$ cat config.mk
export PLATFORM = asap7
export DESIGN_NAME = sigmoid_sched_flat
export DESIGN_NICKNAME = d
export VERILOG_FILES = /design/src/rtl/sigmoid_sched_if.sv /design/src/rtl/sigmoid_sched.sv /design/src/flat_wrapper.sv
export SDC_FILE = /design/constraint.sdc
export NUM_CORES = 1
export LEC_CHECK = 0
export BUFFER_PORTS_ARGS = -buffer_cell BUFx2_ASAP7_75t_R
export CAP_MARGIN = 20
export CORE_ASPECT_RATIO = 0.7
export CORE_MARGIN = 1
export CORE_UTILIZATION = 30
export CORNER = WC
export DETAILED_ROUTE_END_ITERATION = 7
export HOLD_SLACK_MARGIN = 3.0
export PLACE_DENSITY = 0.56
export SYNTH_ARGS = -nofsm -noshare
export SYNTH_HDL_FRONTEND = slang
export SYNTH_SLANG_ARGS = --single-unit
export TNS_END_PERCENT = 30
$ cat constraint.sdc
# times in ps, capacitances in fF
create_clock -name clk -period 460 [get_ports clk]
set_input_delay 46 -clock clk [delete_from_list [all_inputs] [get_ports clk]]
set_output_delay 46 -clock clk [all_outputs]
set_load 0.5 [all_outputs]
$ cat src/rtl/sigmoid_sched_if.sv
// Requester-side bus of the sigmoid scheduler: per-requester operand handshake
// and the shared one-hot response channel.
interface sigmoid_sched_if #(
  parameter int NUM_REQ = 4,
  parameter int W       = 32
);
  logic [NUM_REQ-1:0]   req_valid;
  logic [NUM_REQ*W-1:0] req_data;
  logic [NUM_REQ-1:0]   req_ready;
  logic [NUM_REQ-1:0]   rsp_valid;
  logic [W-1:0]         rsp_data;
  logic                 rsp_err;

  modport master (
    output req_valid, req_data,
    input  req_ready, rsp_valid, rsp_data, rsp_err
  );

  modport slave (
    input  req_valid, req_data,
    output req_ready, rsp_valid, rsp_data, rsp_err
  );
endinterface

$ cat src/rtl/sigmoid_sched.sv
// Round-robin arbiter that time-shares one multi-cycle sigmoid unit among
// NUM_REQ requesters, with a watchdog that answers a hung operation with a quiet NaN.
module sigmoid_sched #(
  parameter int NUM_REQ    = 4,
  parameter int exp_width  = 8,
  parameter int mant_width = 24,
  parameter int TIMEOUT    = 64,
  localparam int W   = exp_width + mant_width,
  localparam int IDW = $clog2(NUM_REQ),
  localparam int TW  = $clog2(TIMEOUT)
) (
  input  logic          clk,
  input  logic          rst_l,
  input  logic [2:0]    round_mode,
  sigmoid_sched_if.slave req_bus,
  output logic          busy,
  output logic [W-1:0]  sig_in_x,
  output logic          sig_in_valid,
  output logic [2:0]    sig_round_mode,
  input  logic          sig_out_valid,
  input  logic [W-1:0]  sig_result
);

  typedef enum logic [2:0] {IDLE, ISSUE, BUSY, CAPTURE, RESPOND} state_t;

  localparam logic [W-1:0] QNAN = {1'b0, {exp_width{1'b1}}, 1'b1, {(mant_width-2){1'b0}}};

  state_t             state;
  logic [IDW-1:0]     rr_ptr;
  logic [TW-1:0]      timer;
  logic [W-1:0]       x_reg;
  logic [IDW-1:0]     id_reg;
  logic [2:0]         mode_reg;
  logic               sig_in_valid_reg;
  logic               busy_reg;
  logic [NUM_REQ-1:0] rsp_valid_reg;
  logic [W-1:0]       rsp_data_reg;
  logic               rsp_err_reg;

  // Candidate requester for each search position, rotated to start at rr_ptr.
  logic [IDW-1:0] cand [NUM_REQ];

  generate
    for (genvar gi = 0; gi < NUM_REQ; gi++) begin : g_cand
      logic [IDW:0] sum;
      assign sum      = {1'b0, rr_ptr} + (IDW+1)'(gi);
      assign cand[gi] = (sum >= (IDW+1)'(NUM_REQ)) ? IDW'(sum - (IDW+1)'(NUM_REQ))
                                                   : sum[IDW-1:0];
    end
  endgenerate

  logic           grant_found;
  logic [IDW-1:0] grant_idx;

  always_comb begin
    grant_found = 1'b0;
    grant_idx   = '0;
    for (int k = NUM_REQ - 1; k >= 0; k--) begin
      if (req_bus.req_valid[cand[k]]) begin
        grant_found = 1'b1;
        grant_idx   = cand[k];
      end
    end
  end

  always_comb begin
    req_bus.req_ready = '0;
    if (state == IDLE && grant_found) begin
      req_bus.req_ready[grant_idx] = 1'b1;
    end
  end

  always_ff @(posedge clk or negedge rst_l) begin
    if (!rst_l) begin
      state            <= IDLE;
      rr_ptr           <= '0;
      timer            <= '0;
      x_reg            <= '0;
      id_reg           <= '0;
      mode_reg         <= '0;
      sig_in_valid_reg <= 1'b0;
      busy_reg         <= 1'b0;
      rsp_valid_reg    <= '0;
      rsp_data_reg     <= '0;
      rsp_err_reg      <= 1'b0;
    end else begin
      rsp_valid_reg <= '0;
      case (state)
        IDLE: begin
          if (grant_found) begin
            x_reg            <= req_bus.req_data[int'(grant_idx)*W +: W];
            id_reg           <= grant_idx;
            mode_reg         <= round_mode;
            sig_in_valid_reg <= 1'b1;
            busy_reg         <= 1'b1;
            state            <= ISSUE;
          end
        end
        ISSUE: begin
          sig_in_valid_reg <= 1'b0;
          timer            <= '0;
          state            <= BUSY;
        end
        BUSY: begin
          timer <= timer + 1'b1;
          // A result arriving on the last allowed cycle still wins over the abort.
          if (sig_out_valid) begin
            state <= CAPTURE;
          end else if (timer == TW'(TIMEOUT - 1)) begin
            rsp_data_reg <= QNAN;
            rsp_err_reg  <= 1'b1;
            state        <= RESPOND;
          end
        end
        CAPTURE: begin
          rsp_data_reg <= sig_result;
          rsp_err_reg  <= 1'b0;
          state        <= RESPOND;
        end
        RESPOND: begin
          rsp_valid_reg[id_reg] <= 1'b1;
          rr_ptr   <= (id_reg == IDW'(NUM_REQ - 1)) ? '0 : id_reg + 1'b1;
          busy_reg <= 1'b0;
          state    <= IDLE;
        end
        default: state <= IDLE;
      endcase
    end
  end

  assign sig_in_x          = x_reg;
  assign sig_in_valid      = sig_in_valid_reg;
  assign sig_round_mode    = mode_reg;
  assign busy              = busy_reg;
  assign req_bus.rsp_valid = rsp_valid_reg;
  assign req_bus.rsp_data  = rsp_data_reg;
  assign req_bus.rsp_err   = rsp_err_reg;

endmodule

$ cat src/flat_wrapper.sv
// flat-port wrapper written by rule: the top's interface ports become plain ports
module sigmoid_sched_flat 
#(
  parameter int NUM_REQ    = 4,
  parameter int exp_width  = 8,
  parameter int mant_width = 24,
  parameter int TIMEOUT    = 64,
  localparam int W   = exp_width + mant_width,
  localparam int IDW = $clog2(NUM_REQ),
  localparam int TW  = $clog2(TIMEOUT)
)
  (clk, rst_l, round_mode, busy, sig_in_x, sig_in_valid, sig_round_mode, sig_out_valid, sig_result, req_bus_req_valid, req_bus_req_data, req_bus_req_ready, req_bus_rsp_valid, req_bus_rsp_data, req_bus_rsp_err);
  sigmoid_sched_if #(.NUM_REQ(NUM_REQ), .W(32)) req_bus_i ();
  input  logic clk;
  input  logic rst_l;
  input  logic [2:0] round_mode;
  output logic busy;
  output logic [W-1:0] sig_in_x;
  output logic sig_in_valid;
  output logic [2:0] sig_round_mode;
  input  logic sig_out_valid;
  input  logic [W-1:0] sig_result;
  input wire logic [$bits(req_bus_i.req_valid)-1:0] req_bus_req_valid;
  input wire logic [$bits(req_bus_i.req_data)-1:0] req_bus_req_data;
  output wire logic [$bits(req_bus_i.req_ready)-1:0] req_bus_req_ready;
  output wire logic [$bits(req_bus_i.rsp_valid)-1:0] req_bus_rsp_valid;
  output wire logic [$bits(req_bus_i.rsp_data)-1:0] req_bus_rsp_data;
  output wire logic [$bits(req_bus_i.rsp_err)-1:0] req_bus_rsp_err;
  assign req_bus_i.req_valid = req_bus_req_valid;
  assign req_bus_i.req_data = req_bus_req_data;
  assign req_bus_req_ready = req_bus_i.req_ready;
  assign req_bus_rsp_valid = req_bus_i.rsp_valid;
  assign req_bus_rsp_data = req_bus_i.rsp_data;
  assign req_bus_rsp_err = req_bus_i.rsp_err;
  sigmoid_sched #(.NUM_REQ(NUM_REQ), .exp_width(exp_width), .mant_width(mant_width), .TIMEOUT(TIMEOUT)) u_core (.clk(clk), .rst_l(rst_l), .round_mode(round_mode), .req_bus(req_bus_i), .busy(busy), .sig_in_x(sig_in_x), .sig_in_valid(sig_in_valid), .sig_round_mode(sig_round_mode), .sig_out_valid(sig_out_valid), .sig_result(sig_result));
endmodule
==> flow_summary.ini, run 1 <==
[grt]
grt_pass1_wl_um = 3230
grt_usage = 0.0840
grt_pass1_vias = 6226
globalRouteOverflowTotal = 0
grt_start_max_net_pins = 36

[clock_network]
cts.sinks = 87
insertion_delay_ps = 95
htree_levels = 3
clk_pin_slew_ps = 42
root_buffer = BUFx4
cts.path.max_buffers = 2
cts_buffers = 9
cts_tree = built

[timing]
post-route-period-util = 1.03
period_needed_ps = 474
rsz0062_at_grt = yes
relSlewSlack = 0.531
hold_viol = 0
fmax_mhz = 2110
worst_slew_pin_slew_ps = 150
fin_ws_ps = -14.4
clock_skew_ps = 6.19
setup_violations = 6
drv_slew = 0
tns_ps = -27.2

[power_and_ir_drop]
ir_worst_vdd_uv = 2220
p_leak_nw = 1100
power_mw = 0.974
powerDensity_nw_per_um2 = 9190

[yosys]
syn_area_um2 = 71.8
synth.top_cells.by_area = DFFASRHQNx1, AND2x2, AO21x1
yosysUniqueCellTypes = 31
yosysMostFrequentCell = INVx1
yosysTopAreaCell = DFFASRHQNx1
synth_commonest_cells = INVx1, DFFASRHQNx1, AND2x2, AO21x1, AND3x1
synth-seq-cells = 87
synth_cells = 519
avgSynthCellArea_um2 = 0.138
yosysWarnings = 1
ys_seq_area_frac = 0.460
synth_top_area_share = 0.460
synth_flop_cell = DFFASRHQNx1
synth_async_sr_flop_share = 1.00

[finish]
final_core_util = 0.453
area_delta_synth_final_pct = 47.6
fin_cells = 1061
fillers = 1332
nNetsFinal = 1132
fin_area_um2 = 106
num_antenna_cells = 0
layout-drive-gt1-share = 0.571

[critical_path]
crit_fanout = 4
worstSetupPathType = register to output port
worstPathArrival_ps = 428
worstPathRequired_ps = 414
worstSetupEndpointType = output port
cp-start-kind = register

[route]
wl_um = 2110
first_iter_violations = 116
vias = 6537
dr.pass1.iters = 3
vias_per_cell = 6.16
wl_per_cell_um = 1.99
ant_nets = 0
drc = 0

[place]
io_buffers = 247
gp_congestion = 0.569
placed_area_um2 = 95.9
dp.cells = 941
hpwl_um = 1570

[floorplan]
die-area_um2 = 306
io_pins = 248
die_h_um = 14.9
rows = 47
die_w_um = 20.5
start_util = 0.307
core_um2 = 234

[hold_path]
min_path_type = input port to register

[run]
maxCapViolCount = 0

[status]
violations = setup timing
status = finished, violations left
-- repair_timing --
item | CTS | global route
setup buffers | 6 | 3
endpoints found under the hold margin | 80 | 20
pin swaps | 3 | 3
gates resized for setup | 15 | 4
endpoints found under the setup margin | 4 | 28
hold buffers | 71 | 24
-- cells by family after synthesis --
kind of cell | after synthesis | synth area share
flops | 87 | 0.460
simple gates | 136 | 0.176
other cells | 1 | 0.000610
compound gates | 154 | 0.254
buf+inv | 139 | 0.106
xor+xnor | 2 | 0.00447
-- cells in the final DEF (no fill, tap or decap), types with 11 or more instances in the layout --
master / netlist / routed
BUFx2: 22 / 366
INVx1: 103 / 103
DFFASRHQNx1: 87 / 87
TIEHIx1: 1 / 87
AND2x2: 68 / 68
AO21x1: 52 / 51
AND3x1: 35 / 33
OA21x2: 29 / 29
AO221x1: 25 / 24
AO22x2: 20 / 20
AND2x4: 11 / 11
-- metrics by stage --
step	setup WS [ps]	hold slack [ps]
floorplan	18.4	17.8
global placement	27.8	80.3
detailed placement	21.2	80.6
CTS	-18.9	4.68
global route	-32.4	3.21
finish	-14.4	9.98
-- cell type report --
| type | count | area, µm² | share of cell area |
|---|---|---|---|
| Timing Repair Buffer | 382 | 28.8 | 0.272 |
| Multi-Input combinational cell | 292 | 31.4 | 0.297 |
| Clock inverter | 4 | 0.350 | 0.00330 |
| Inverter | 103 | 4.51 | 0.0425 |
| Tie cell | 87 | 3.81 | 0.0359 |
| Tap cell | 94 | 2.74 | 0.0259 |
| Sequential cell | 87 | 33.0 | 0.311 |
| Clock buffer | 12 | 1.34 | 0.0127 |
-- critical path: stages, from the launching register on --
cell and delay (ps):
DFFASRHQNx1 106, AND2x2 41, AO21x1 38, AO221x2 66, BUFx6f 33, AND3x1 23
BUFx3 27
-- final timing paths --
path                                        startpoint                           to  slack (ps)  cells past startpoint
max                                   u_core.rr_ptr[1]         req_bus_req_ready[2]         -14                      6
min                               req_bus_req_data[82]          u_core.sig_in_x[18]          10                      3
max reg2reg                           u_core.rr_ptr[1]           u_core.sig_in_x[2]          -1                      8
min reg2reg                u_core.req_bus.rsp_data[28]  u_core.req_bus.rsp_data[28]          83                      1
max in group asynchronous                        rst_l  u_core.req_bus.rsp_data[26]         314                      4
min in group asynchronous                        rst_l          u_core.sig_in_x[30]          12                      3
-- where the power goes --
group | total, mW | switching, mW | internal (mW) | leakage, nW
registers | 0.309 | 0.0304 | 0.278 | 199
logic | 0.559 | 0.249 | 0.309 | 872
clock network | 0.106 | 0.0616 | 0.0442 | 28.1
total | 0.974 | 0.341 | 0.631 | 1100
-- routing by layer --
layer | up-vias | routed length (µm) | global-route usage
M7 | - | 0 | 0
M3 | 392 | 894 | 0.147
M6 | 0 | 0 | 0
M5 | 0 | 220 | 0.0501
M1 | 2531 | - | -
M4 | 188 | 190 | 0.0371
M2 | 3426 | 809 | 0.185
(Power assumes the default switching activity.)
==> inputs of run 2 (changes only) <==
Clock period 460 ps to 570 ps, I/O delays scaled along.
==> flow_summary.ini, run 2 (synthesis results as in run 1) <==
[power_and_ir_drop]
switching_share = 0.356
p_int_mw = 0.490
p_switching_mw = 0.271
ir_worst_vdd_uv = 1830
p_leak_nw = 1010
pwr-share-comb = 0.555
powerDensity_nw_per_um2 = 7560
clockPowerShare = 0.116
p_seq_frac = 0.328
power_mw = 0.762

[place]
hpwl_um = 1520
dp.cells = 921
pre_cts_slack_ps = 88.8
placed_area_um2 = 94.3
gp_congestion = 0.553
io_buffers = 247

[route]
route.m4.wl_um = 204
dr.pass1.iters = 3
wl_um = 2040
vias = 6347
wl_per_cell_um = 2.04
first_iter_violations = 127
wl_m2_um = 773
dr_wl_m3_um = 844
drc = 0
ant_nets = 0
vias_per_cell = 6.36

[grt]
grt_start_max_net_pins = 58
grt_pass1_vias = 6026
grt_pass1_wl_um = 3090
grt_usage = 0.0804
globalRouteOverflowTotal = 0

[finish]
final_cell_mix = BUFx2, INVx1, DFFASRHQNx1, TIEHIx1, AND2x2
fin_cells = 998
area_delta_synth_final_pct = 40.5
layout-drive-gt1-share = 0.541
final_core_util = 0.432
fillers = 1265
final_common_cell = BUFx2
nNetsFinal = 1069
fin_area_um2 = 101
num_antenna_cells = 0

[clock_network]
cts.sinks = 87
insertion_delay_ps = 97
htree_levels = 3
root_buffer = BUFx4
cts_buffers = 9
postCtsSetupBuffers = 0
clk_pin_slew_ps = 42
cts.path.max_buffers = 2
cts_tree = built

[critical_path]
worstSetupPathType = register to output port
reg2reg_to = u_core.req_bus.rsp_data[24]
cp-startpoint = u_core.rr_ptr[1]
cp-start-kind = register
worstPathRequired_ps = 513
worst-path-buf-inv = 2
timing.rr.start = u_core.timer[2]
max_stage_delay_ps = 119
ff2ff_path_depth = 5
crit_family = flip-flops
cp_num_cells = 6
reg2reg_slack_ps = 78
setup.worst_path.end = req_bus_req_ready[1]
crit_fanout = 57
worstSetupEndpointType = output port
worstPathArrival_ps = 494
crit_chain = AND2x2 > AO21x1 > AOI221x1 > BUFx12 > AND3x1 > BUFx2
cp_slowest_cell = DFFASRHQNx1

[timing]
hold_viol = 0
fin_ws_ps = 18.9
worst_slew_pin_slew_ps = 222
post-route-period-util = 0.967
period_needed_ps = 551
relSlewSlack = 0.306
holdWs_ps = 9.84
setup_violations = 0
tns_ps = 0
drv_slew = 0
fmax_mhz = 1810
clock_skew_ps = 7.16
rsz0062_at_grt = yes

[run]
maxCapViolCount = 0

[floorplan]
core_um2 = 234
io_pins = 248
die_w_um = 20.5
die_h_um = 14.9
start_util = 0.307
die-area_um2 = 306
rows = 47

[status]
status = complete, no violations

[hold_path]
min_path_type = input port to register
worstHoldPathCells = 4
## run 2: cell count changes in the layout (fill, tap and decap cells not counted), sizes merged
| cell | change |
|---|---|
| CKINVDC | +1 |
| BUF | -64 |
## run 2: power by group through the flow
stage                     Sequential, mW  Combinational, mW  Clock, mW
after floorplan                    0.253              0.312          0
after global placement             0.254              0.419          0
after detailed placement           0.255              0.417          0
after CTS                          0.250              0.423     0.0918
after global routing               0.254              0.449     0.0955
final                              0.250              0.423     0.0888
## run 2: what timing repair did
action | CTS | global route
hold endpoints to repair | 79 | 26
gates resized for setup | 2 | 5
hold buffers | 37 | 24
endpoints found under the setup margin | 1 | 4
pin swaps | 0 | 1
## run 2: how the worst min path moves through the flow
stage | startpoint | to | slack (ps)
after floorplan | rst_l | u_core.busy | 29
final | sig_result[29] | u_core.req_bus.rsp_data[29] | 10
after global routing | sig_result[27] | u_core.req_bus.rsp_data[27] | 3
after detailed placement | u_core.req_bus.rsp_data[28] | u_core.req_bus.rsp_data[28] | 83
after CTS | sig_result[21] | u_core.req_bus.rsp_data[21] | 3
after global placement | u_core.req_bus.rsp_data[22] | u_core.req_bus.rsp_data[22] | 84
## run 2: area by class of cell
class                   instances  area, µm²  area share
well taps                      94       2.74      0.0272
repair buffers                319       23.6       0.234
inverters                     103       4.51      0.0447
clock buffers                  11       1.30      0.0129
tie cells                      87       3.81      0.0377
multi-input cells             292       31.2       0.309
clock inverters                 5      0.685     0.00679
flip-flops and latches         87       33.0       0.327
## run 2: layer usage
metal,global-route usage,part of all wire
M6,0,0
M4,0.0332,0.10
M3,0.138,0.41
M2,0.178,0.38
M7,0,0
M5,0.0507,0.11
## run 2: worst reg2reg max path: cells and delay by family (launching register included)
kind / cells / stage delay [ps]
flip-flops: 1 / 117
AO/OA/AOI/OAI: 2 / 162
AND/OR/NAND/NOR: 3 / 176
==> inputs of run 3 (changes only) <==
Settings changed: BUFFER_PORTS_ARGS -buffer_cell BUFx2_ASAP7_75t_R to not set, DONT_BUFFER_PORTS set to 1, PLACE_DENSITY 0.56 to 0.46.
==> flow_summary.ini, run 3 (synthesis results as in run 1) <==
[finish]
fin_area_um2 = 88.0
area_delta_synth_final_pct = 22.7
nNetsFinal = 893
fin_cells = 821
num_antenna_cells = 0
final_common_cell = BUFx2
final_cell_mix = BUFx2, INVx1, DFFASRHQNx1, TIEHIx1, AND2x2
layout-drive-gt1-share = 0.428

[critical_path]
cp_slowest_cell = DFFASRHQNx1
max_stage_delay_ps = 118
worst-path-buf-inv = 1
worstSetupEndpointType = output port
crit_chain = AND2x2 > AO21x1 > AOI221x1 > BUFx3 > AND3x1
crit_family = flip-flops
worstPathArrival_ps = 477
worstPathRequired_ps = 513
cp_num_cells = 5
cp-start-kind = register
worstSetupPathType = register to output port
ff2ff_path_depth = 7
crit_fanout = 26

[timing]
hold_viol = 0
worst_slew_pin_slew_ps = 202
clock_skew_ps = 6.34
tns_ps = 0
fmax_mhz = 1870
period_needed_ps = 534
relSlewSlack = 0.369
post-route-period-util = 0.936
setup_violations = 0
drv_slew = 0
rsz0062_at_grt = no

[clock_network]
cts_buffers = 9
cts_tree = built
root_buffer = BUFx4
postCtsSetupBuffers = 0
cts.sinks = 87
cts.path.max_buffers = 2
insertion_delay_ps = 94
htree_levels = 3
clk_pin_slew_ps = 39

[place]
hpwl_um = 1380
dp.cells = 674
placed_area_um2 = 76.3
io_buffers = 0
gp_congestion = 0.558

[floorplan]
start_util = 0.307
io_pins = 248
die_w_um = 20.5
die-area_um2 = 306
die_h_um = 14.9
rows = 47
core_um2 = 234

[grt]
grt_pass1_wl_um = 2830
grt_start_max_net_pins = 84
grt_pass1_vias = 5432
grt_usage = 0.0734
globalRouteOverflowTotal = 0

[route]
first_iter_violations = 201
route.m4.wl_um = 213
dr_wl_m3_um = 813
ant_nets = 0
vias_per_cell = 6.92
wl_m2_um = 679
vias = 5683
wl_um = 1900
drc = 0
dr.pass1.iters = 4
wl_per_cell_um = 2.31
routed.top_layer = M5

[power_and_ir_drop]
powerDensity_nw_per_um2 = 8370
ir_worst_vdd_uv = 1990
p_leak_nw = 833
power_mw = 0.737

[status]
status = complete, no violations

[run]
maxCapViolCount = 0

[hold_path]
min_path_type = input port to register
worstHoldPathCells = 4
run 3: repair_timing:
action,CTS,global route
hold endpoints to repair,156,10
hold buffers,122,10
endpoints found under the setup margin,1,1
run 3: worst register-to-register path, delay by kind of cell (launching register included):
family	cells	stage delay [ps]
AOI/OAI and AO/OA	4	207
buffers and inverters	2	63
DFF	1	118
and+or+nand+nor	1	94
run 3: worst paths after layout:
check	start	to	slack [ps]
min in group asynchronous	rst_l	u_core.sig_in_x[30]	25
setup / recovery	u_core.rr_ptr[1]	req_bus_req_ready[1]	36
max in group asynchronous	rst_l	u_core.sig_in_x[19]	442
hold reg to reg	u_core.req_bus.rsp_data[28]	u_core.req_bus.rsp_data[28]	82
setup reg to reg	u_core.rr_ptr[1]	u_core.sig_in_x[0]	63
hold / removal	sig_result[28]	u_core.req_bus.rsp_data[28]	8
run 3: layout make-up:
class | count | area (µm²)
Clock buffer | 12 | 1.50
Clock inverter | 3 | 0.481
Fill cell | 1167 | 146
Inverter | 103 | 4.51
Multi-Input combinational cell | 292 | 31.2
Sequential cell | 87 | 33.0
Tap cell | 94 | 2.74
Tie cell | 87 | 3.81
Timing Repair Buffer | 143 | 10.8
run 3: through the flow:
stage                     hold WS (ps)   util  setup WS, ps
after floorplan                   28.8      -           128
after global placement            31.3  0.326          93.7
after detailed placement          31.0  0.326          79.4
after CTS                         3.28  0.373          10.3
after global routing              3.46  0.377          10.4
final                             7.60  0.377          36.4
run 3: layer usage:
| layer | vias to the layer above | global-route usage |
|---|---|---|
| M5 | 0 | 0.0430 |
| M4 | 176 | 0.0317 |
| M1 | 2052 | - |
| M6 | 0 | 0 |
| M7 | - | 0 |
| M3 | 451 | 0.134 |
| M2 | 3004 | 0.155 |
run 3: where the power goes:
part	total [mW]	internal [mW]	switching, mW
logic	0.394	0.209	0.185
registers	0.253	0.224	0.0286
clock network	0.0896	0.0407	0.0488
total	0.737	0.474	0.263
